==> src/rtl/instr_fetch_unit_pkg.sv <==
// Shared definitions for the 8sc instruction fetch front end: field widths,
// opcode encodings (matching control_unit) and the fetch FSM state type.
package fetch_pkg;

    localparam int OPC_W = 3;
    localparam int OPR_W = 5;

    localparam logic [OPC_W-1:0] OP_0 = 3'd0;
    localparam logic [OPC_W-1:0] OP_1 = 3'd1;
    localparam logic [OPC_W-1:0] OP_2 = 3'd2;
    localparam logic [OPC_W-1:0] OP_3 = 3'd3;
    localparam logic [OPC_W-1:0] OP_4 = 3'd4;
    localparam logic [OPC_W-1:0] OP_5 = 3'd5;
    localparam logic [OPC_W-1:0] OP_6 = 3'd6;
    localparam logic [OPC_W-1:0] OP_7 = 3'd7;

    localparam logic [OPC_W-1:0] OP_BRANCH = OP_3;
    localparam logic [OPC_W-1:0] OP_STORE  = OP_5;
    localparam logic [OPC_W-1:0] OP_LDH    = OP_7;

    typedef enum logic [1:0] {
        ST_IDLE  = 2'd0,
        ST_FETCH = 2'd1,
        ST_WAIT  = 2'd2,
        ST_ISSUE = 2'd3
    } fetch_state_t;

endpackage

==> src/rtl/instr_fetch_unit_if.sv <==
// Instruction issue channel between the fetch unit (master) and
// decode/execute in control_unit (slave).
interface instr_fetch_unit_if #(
    parameter int ADDR_W = 8,
    parameter int OPC_W  = 3,
    parameter int OPR_W  = 5
);
    logic              instr_valid;
    logic              instr_ready;
    logic [OPC_W-1:0]  instr_opcode;
    logic [OPR_W-1:0]  instr_operand;
    logic [ADDR_W-1:0] instr_pc;

    modport master (
        output instr_valid,
        output instr_opcode,
        output instr_operand,
        output instr_pc,
        input  instr_ready
    );

    modport slave (
        input  instr_valid,
        input  instr_opcode,
        input  instr_operand,
        input  instr_pc,
        output instr_ready
    );
endinterface

==> src/rtl/instr_fetch_unit_pc.sv <==
// Program counter: redirect load takes priority over increment; the
// increment wraps modulo 2^ADDR_W.
module fetch_pc #(
    parameter int ADDR_W = 8
) (
    input  logic              clk,
    input  logic              rst_n,
    input  logic              load,
    input  logic [ADDR_W-1:0] load_pc,
    input  logic              inc,
    output logic [ADDR_W-1:0] pc
);
    localparam logic [ADDR_W-1:0] PC_STEP = ADDR_W'(1);

    always_ff @(posedge clk or negedge rst_n) begin
        if (!rst_n) begin
            pc <= '0;
        end else if (load) begin
            pc <= load_pc;
        end else if (inc) begin
            pc <= pc + PC_STEP;
        end
    end
endmodule

==> src/rtl/instr_fetch_unit.sv <==
// 8sc fetch front end: IDLE -> FETCH -> WAIT -> ISSUE loop over synchronous
// program memory, with branch redirects squashing any in-flight fetch.
module instr_fetch_unit #(
    parameter int ADDR_W = 8,
    parameter int DATA_W = 8,
    parameter int OPC_W  = fetch_pkg::OPC_W,
    parameter int OPR_W  = fetch_pkg::OPR_W
) (
    input  logic              clk,
    input  logic              rst_n,
    input  logic              run,
    output logic              imem_rd,
    output logic [ADDR_W-1:0] imem_addr,
    input  logic [DATA_W-1:0] imem_rdata,
    instr_fetch_unit_if.master instr,
    input  logic              redirect,
    input  logic [ADDR_W-1:0] redirect_pc,
    output logic              busy
);
    import fetch_pkg::*;

    fetch_state_t      state;
    logic [ADDR_W-1:0] pc;
    logic [OPC_W-1:0]  opcode_q;
    logic [OPR_W-1:0]  operand_q;
    logic [ADDR_W-1:0] instr_pc_q;
    logic              pc_inc;

    // A redirect during WAIT wins over the increment, so the squashed word
    // never advances the counter.
    assign pc_inc = (state == ST_WAIT) && !redirect;

    fetch_pc #(.ADDR_W(ADDR_W)) u_fetch_pc (
        .clk     (clk),
        .rst_n   (rst_n),
        .load    (redirect),
        .load_pc (redirect_pc),
        .inc     (pc_inc),
        .pc      (pc)
    );

    always_ff @(posedge clk or negedge rst_n) begin
        if (!rst_n) begin
            state      <= ST_IDLE;
            opcode_q   <= '0;
            operand_q  <= '0;
            instr_pc_q <= '0;
        end else if (redirect) begin
            state <= run ? ST_FETCH : ST_IDLE;
        end else begin
            case (state)
                ST_IDLE: begin
                    if (run) state <= ST_FETCH;
                end
                ST_FETCH: begin
                    state <= ST_WAIT;
                end
                ST_WAIT: begin
                    opcode_q   <= imem_rdata[DATA_W-1 -: OPC_W];
                    operand_q  <= imem_rdata[OPR_W-1:0];
                    instr_pc_q <= pc;
                    state      <= ST_ISSUE;
                end
                ST_ISSUE: begin
                    if (instr.instr_ready) state <= run ? ST_FETCH : ST_IDLE;
                end
                default: begin
                    state <= ST_IDLE;
                end
            endcase
        end
    end

    assign imem_rd             = (state == ST_FETCH);
    assign imem_addr           = pc;
    assign busy                = (state != ST_IDLE);
    assign instr.instr_valid   = (state == ST_ISSUE);
    assign instr.instr_opcode  = opcode_q;
    assign instr.instr_operand = operand_q;
    assign instr.instr_pc      = instr_pc_q;
endmodule

==> src/flat_wrapper.sv <==
// flat-port wrapper written by rule: the top's interface ports become plain ports
module instr_fetch_unit_flat import fetch_pkg::*;
#(
    parameter int ADDR_W = 8,
    parameter int DATA_W = 8,
    parameter int OPC_W  = fetch_pkg::OPC_W,
    parameter int OPR_W  = fetch_pkg::OPR_W
)
  (clk, rst_n, run, imem_rd, imem_addr, imem_rdata, redirect, redirect_pc, busy, instr_instr_valid, instr_instr_opcode, instr_instr_operand, instr_instr_pc, instr_instr_ready);
  instr_fetch_unit_if #(.ADDR_W(ADDR_W), .OPC_W(OPC_W), .OPR_W(OPR_W)) instr_i ();
  input  logic clk;
  input  logic rst_n;
  input  logic run;
  output logic imem_rd;
  output logic [ADDR_W-1:0] imem_addr;
  input  logic [DATA_W-1:0] imem_rdata;
  input  logic redirect;
  input  logic [ADDR_W-1:0] redirect_pc;
  output logic busy;
  output wire logic [$bits(instr_i.instr_valid)-1:0] instr_instr_valid;
  output wire logic [$bits(instr_i.instr_opcode)-1:0] instr_instr_opcode;
  output wire logic [$bits(instr_i.instr_operand)-1:0] instr_instr_operand;
  output wire logic [$bits(instr_i.instr_pc)-1:0] instr_instr_pc;
  input wire logic [$bits(instr_i.instr_ready)-1:0] instr_instr_ready;
  assign instr_instr_valid = instr_i.instr_valid;
  assign instr_instr_opcode = instr_i.instr_opcode;
  assign instr_instr_operand = instr_i.instr_operand;
  assign instr_instr_pc = instr_i.instr_pc;
  assign instr_i.instr_ready = instr_instr_ready;
  instr_fetch_unit #(.ADDR_W(ADDR_W), .DATA_W(DATA_W), .OPC_W(OPC_W), .OPR_W(OPR_W)) u_core (.clk(clk), .rst_n(rst_n), .run(run), .imem_rd(imem_rd), .imem_addr(imem_addr), .imem_rdata(imem_rdata), .instr(instr_i), .redirect(redirect), .redirect_pc(redirect_pc), .busy(busy));
endmodule
==> config.mk <==
export PLATFORM = asap7
export DESIGN_NAME = instr_fetch_unit_flat
export DESIGN_NICKNAME = d
export VERILOG_FILES = /design/src/rtl/instr_fetch_unit_pkg.sv /design/src/rtl/instr_fetch_unit_if.sv /design/src/rtl/instr_fetch_unit_pc.sv /design/src/rtl/instr_fetch_unit.sv /design/src/flat_wrapper.sv
export SDC_FILE = /design/constraint.sdc
export NUM_CORES = 1
export LEC_CHECK = 0
export BUFFER_PORTS_ARGS = -buffer_cell BUFx2_ASAP7_75t_R
export CAP_MARGIN = 15
export CELL_PAD_IN_SITES_DETAIL_PLACEMENT = 1
export CELL_PAD_IN_SITES_GLOBAL_PLACEMENT = 1
export CORE_MARGIN = 0.75
export CORE_UTILIZATION = 40
export CORNER = TC
export CTS_BUF_LIST = BUFx16f_ASAP7_75t_R
export CTS_CLUSTER_DIAMETER = 25
export DETAILED_ROUTE_END_ITERATION = 8
export GPL_TIMING_DRIVEN = 0
export PLACE_DENSITY = 0.79
export SYNTH_ARGS = -nofsm -noshare
export SYNTH_HDL_FRONTEND = slang
export SYNTH_SLANG_ARGS = --single-unit
==> constraint.sdc <==
# times in ps, capacitances in fF
create_clock -name clk -period 250 [get_ports clk]
set_input_delay 37.5 -clock clk [delete_from_list [all_inputs] [get_ports clk]]
set_output_delay 37.5 -clock clk [all_outputs]
set_load 5 [all_outputs]
# --- After elaboration in Yosys (flattened, before gate mapping) ---
# Index checks and enable logic that the tools add are counted.
totals:
  elab_cells: 26
  input_bits: 21
  reg_bits: 26
classes:
  reduce_logical: 7
  muxes: 7
  n_bitwise: 1
  n_eq_ne: 5
  n_addsub: 1
op_table:
  columns: ["cell", "n"]
  rows:
  - ["two-way mux 8 bit", 2]
  - ["adder 8 x 1 -> 8 bit (second input constant)", 1]
  - ["one-hot mux 2 bit (4 select lines)", 1]
  - ["two-way mux 2 bit", 3]
  - ["equality test 2 bit (second input constant)", 2]
  - ["AND reduction 2 bit", 2]
  - ["nonzero test 2 bit", 2]
  - ["inequality test 3 x 2 -> 1 bit (second input constant)", 1]
  - ["inequality test 3 bit (second input constant)", 1]
  - ["equality test 2 x 1 -> 1 bit (second input constant)", 1]
  - ["zero test 2 bit", 1]
  - ["logical AND 1 bit", 1]
  - ["zero test 1 bit", 1]
  - ["two-way mux 1 bit", 1]
  - ["NOT 1 bit", 1]

# --- Longest topological paths before layout ---
depth:
  ltp_word: 4
  mapped_depth: 6

# --- Cells and area by module ---
# Synthesis repeated with hierarchy kept, for this count alone.
hier_totals:
  hier_cells: 134
  hier_area_um2: 18.998
by_module_without_submodules:
  columns: ["module", "n_inst", "area_per_inst_um2", "seq_area_each_um2", "cells_per_inst"]
  rows:
  - ["instr_fetch_unit", 1, 12.189, 6.823, 84]
  - ["fetch_pc", 1, 6.809, 3.033, 50]

# --- Worst setup path before layout ---
# Ideal clock, no wire load.
synth_path:
  kind: "register -> register"
  start: "register u_core.u_fetch_pc.pc[0]"
  end: "register u_core.u_fetch_pc.pc[5]"
  stages_incl_launch_ff: 5
  path_slack_ps: 26.1
  arrival_time_ps: 205.0
  path_cell_list: "DFFASRHQNx1 OR4x2 OR4x1 XNOR2x1 AO21x2"
synth_between:
  elab_chain_len: 3
synth_lines:
  columns: ["element", "line", "source"]
  rows:
  - ["start, declared", "instr_fetch_unit_pc.sv:11", "output logic [ADDR_W-1:0] pc"]
  - ["start signal, assigned", "instr_fetch_unit_pc.sv:19", "pc <= load_pc;"]
  - ["start signal, assigned", "instr_fetch_unit_pc.sv:21", "pc <= pc + PC_STEP;"]
  - ["adder 8 x 1 -> 8 bit", "instr_fetch_unit_pc.sv:21", null]
  - ["two-way mux 8 bit", "instr_fetch_unit_pc.sv:20", "end else if (inc) begin"]
  - ["two-way mux 8 bit", "instr_fetch_unit_pc.sv:18", "end else if (load) begin"]
# No other way between the ends. The select of a mux whose other input is x is not followed.
# A chain may end at the register's enable or synchronous reset.

# --- Worst setup path in the final report ---
layout_path:
  start: "register u_core.state[0]"
  end: "output port busy"
layout_between:
  elab_chain_len: 1
layout_lines:
  columns: ["element", "line", "source"]
  rows:
  - ["start, declared", "instr_fetch_unit.sv:22", "fetch_state_t state;"]
  - ["start signal, assigned", "instr_fetch_unit.sv:49", "state <= run ? ST_FETCH : ST_IDLE;"]
  - ["start signal, assigned", "instr_fetch_unit.sv:65", "if (instr.instr_ready) state <= run ? ST_FETCH : ST_IDLE;"]
  - ["nonzero test 2 bit", "instr_fetch_unit.sv:76", "assign busy = (state != ST_IDLE);"]
  - ["end, declared", "flat_wrapper.sv:19", "output logic busy;"]
# No other way between the ends.

==> results.py <==
metrics = {
    "status": {
        "status": "finished clean",
    },
    "logic_synthesis": {
        "synth_compound_area_frac": 0.2315,
        "synthAdderAreaFrac": 0,
        "syn_area_um2": 19.09,
        "yosysWarningCount": 1,
        "synth_xor_area_frac": 0.01757,
        "synth_cell_types": 26,
        "postSynthAreaPerCell_um2": 0.1414,
        "yosysSeqAreaShare": 0.5164,
        "synth_comb_area_leader": "compound AO/OA/AOI/OAI gates",
        "synth_seq_cells": 26,
        "synth_simple_gate_area_frac": 0.1299,
        "netlist_instances": 135,
    },
    "power_and_ir_drop": {
        "power_frac_seq": 0.336,
        "power_density_nw_per_um2": 19210,
        "leakagePower_nw": 17.09,
        "p_clk_frac": 0.258,
        "p_comb_frac": 0.406,
        "p_sw_frac": 0.3625,
        "ir_worst_vdd_uv": 4327,
        "p_switching_w": 0.0001818,
        "power.internal_w": 0.0003196,
    },
    "global_routing": {
        "grt_max_degree": 27,
        "grt_usage": 0.08059,
        "gr-total-overflow": 0,
        "grt_pass1_wl_um": 707,
        "grt_pass1_vias": 1581,
    },
    "sta": {
        "slew_headroom": 0.6244,
        "finalCriticalPeriod_ps": 240.4,
        "worst_slew_pin_slew_ps": 120.2,
        "rsz0062_at_grt": "false",
        "clock.fmax_mhz": 4160,
        "finalMaxSlewViolations": 0,
        "final_hold_viol_count": 0,
        "finalWorstSetupSlack_ps": 9.605,
        "skew_ps": 2.540,
        "setup_violations": 0,
        "min_period_over_period": 0.9616,
        "setup_tns_ps": 0,
        "worst_hold_slack_ps": 16.52,
    },
    "finish": {
        "drive_gt1_frac": 0.3555,
        "syn2layout_area_growth_pct": 36.75,
        "seqCellArea_um2": 9.856,
        "multiInputGateArea_um2": 7.232,
        "fill_cells": 356,
        "fin_nets": 233,
        "n_antenna_cell": 0,
    },
    "die": {
        "fp.dieH_um": 8.407,
        "start_util": 0.4123,
        "num_io_pins": 48,
        "core_um2": 46.29,
        "die_x_um": 8.407,
        "dieArea_um2": 70.68,
        "rows": 25,
    },
    "clocking": {
        "cts.sinks": 26,
        "cts_hold_buf": 0,
        "ctsResizeCount": 0,
        "cts_buffers": 3,
        "clockBufferDepth": 2,
        "postCtsSetupBuffers": 0,
        "cts_tree": "done",
        "clk_pin_slew_worst_paths_ps": 13,
        "htreeDepth": 1,
        "clock_latency_ps": 38,
        "clk_root_buffer_cell": "BUFx16f",
    },
    "routing": {
        "first_iter_violations": 30,
        "wl_m4_um": 38,
        "wl_um": 433,
        "m2Wirelength_um": 158,
        "dr_wl_m3_um": 212,
        "top_layer_used": "M5",
        "dr.pass1.iters": 2,
        "num_vias": 1528,
        "drc_errors": 0,
        "wl_per_cell_um": 1.659,
        "via_per_inst": 5.854,
        "ant_nets": 0,
    },
    "placed_design": {
        "gp_congestion": 0.5142,
        "dp_hpwl_um": 335.1,
        "dpl_worst_slack_ps": 19.12,
        "io_buffers": 47,
    },
    "critical_path": {
        "start_kind": "flip-flop",
        "cp_max_fo": 10,
        "cp.required_ps": 213,
        "end_kind": "output port",
        "cp.arrival_ps": 203,
        "ff2ff_path_depth": 6,
        "crit_type": "flip-flop to output port",
    },
    "flow_run": {
        "max-cap-violations": 0,
    },
    "min_path": {
        "hold_path.class": "input pin to asynchronous set/reset pin",
    },
}
-- layout make-up --
type	count	share of cell area
flip-flops and latches	26	0.3777
multi-input cells	72	0.2771
repair buffers	47	0.1313
well taps	50	0.05587
inverters	29	0.04860
tie cells	26	0.04358
clock buffers	3	0.03687
plain buffers	7	0.02682
clock inverters	1	0.002235
-- power groups by stage --
stage	clock network [W]	logic [W]	registers, W
after detailed placement	0	0.000204	0.000171
after global placement	0	0.000202	0.000170
final	0.000129	0.000204	0.000168
after CTS	0.000130	0.000205	0.000169
after global routing	0.000135	0.000213	0.000170
after floorplan	0	0.000149	0.000168
-- layout by cell type (no fill, tap or decap), types with 2 or more instances in the layout --
master / n
AND3x1: 13
BUFx3: 3
BUFx16f: 3
BUFx6f: 2
INVx1: 29
OA21x2: 8
AND2x2: 4
BUFx2: 49
TIEHIx1: 26
AO32x1: 3
DFFASRHQNx1: 26
NOR2x1: 2
AO221x1: 2
NAND2x1: 3
AO21x1: 24
OR3x1: 2
-- worst max-delay path, stage by stage (launching register included) --
cell,delay (ps)
DFFASRHQNx1,73
BUFx3,38
NAND2x1,21
BUFx2,31
-- registers in the layout, summed over array words and instances (netlist names) --
register,flops
u_core.instr.instr_opcode,3
u_core.instr.instr_operand,5
u_core.instr.instr_pc,8
u_core.state,2
u_core.u_fetch_pc.pc,8
-- final timing paths --
| kind | from | endpoint | slack, ps |
|---|---|---|---|
| worst max-delay path | u_core.state[0] | busy | 10 |
| worst min-delay path | rst_n | u_core.instr.instr_pc[0] | 17 |
| worst max register to register | u_core.state[1] | u_core.instr.instr_pc[5] | 16 |
| worst min register to register | u_core.instr.instr_pc[1] | u_core.instr.instr_pc[1] | 59 |
| max in group asynchronous | rst_n | u_core.instr.instr_pc[6] | 206 |
| min in group clk | run | u_core.state[0] | 25 |
-- logic make-up (layout without fill, tap and decap cells) --
family                    count (synthesis)  after routing
other                                     1             26
AOI/OAI and AO/OA                        43             43
DFF                                      26             26
and+or+nand+nor                          27             27
buffers and inverters                    36             87
xor gates and xnor gates                  2              2
-- routing by layer --
metal | global-route usage | vias up
M6 | 0 | 0
M1 | - | 570
M7 | 0 | -
M3 | 0.1698 | 83
M4 | 0.02886 | 30
M5 | 0.02843 | 0
M2 | 0.1647 | 845
-- Yosys cell counts --
cell type	n	area (um2)
AND2x2	4	0.3499
AND3x1	13	1.137
AO21x1	24	2.100
AO21x2	1	0.1021
AO221x1	2	0.2916
AO222x2	1	0.1750
AO32x1	3	0.3499
AOI211x1	1	0.1750
AOI21x1	1	0.1166
AOI22x1	1	0.1458
BUFx2	3	0.2187
BUFx3	2	0.1750
BUFx6f	2	0.2916
DFFASRHQNx1	26	9.856
INVx1	29	1.268
NAND2x1	3	0.2624
NOR2x1	2	0.1750
NOR3x1	1	0.1604
OA21x2	8	0.8165
OA22x2	1	0.1458
OR3x1	2	0.1750
OR4x1	1	0.1021
OR4x2	1	0.1166
TIEHIx1	1	0.04374
XNOR2x1	1	0.1750
XNOR2x2	1	0.1604
-- per-stage QoR --
stage / util / cell area [um2] / cells / total power [W]
after global routing: 0.5638 / 26.10 / 261 / 0.0005182
after floorplan: - / 20.18 / 160 / 0.0003177
after CTS: 0.5635 / 26.08 / 261 / 0.0005044
after detailed placement: 0.5414 / 25.06 / 257 / 0.0003751
after global placement: 0.5414 / 25.06 / 257 / 0.0003714
final: 0.5638 / 26.10 / 261 / 0.0005014
No activity file was read; power rests on OpenSTA's default activity.
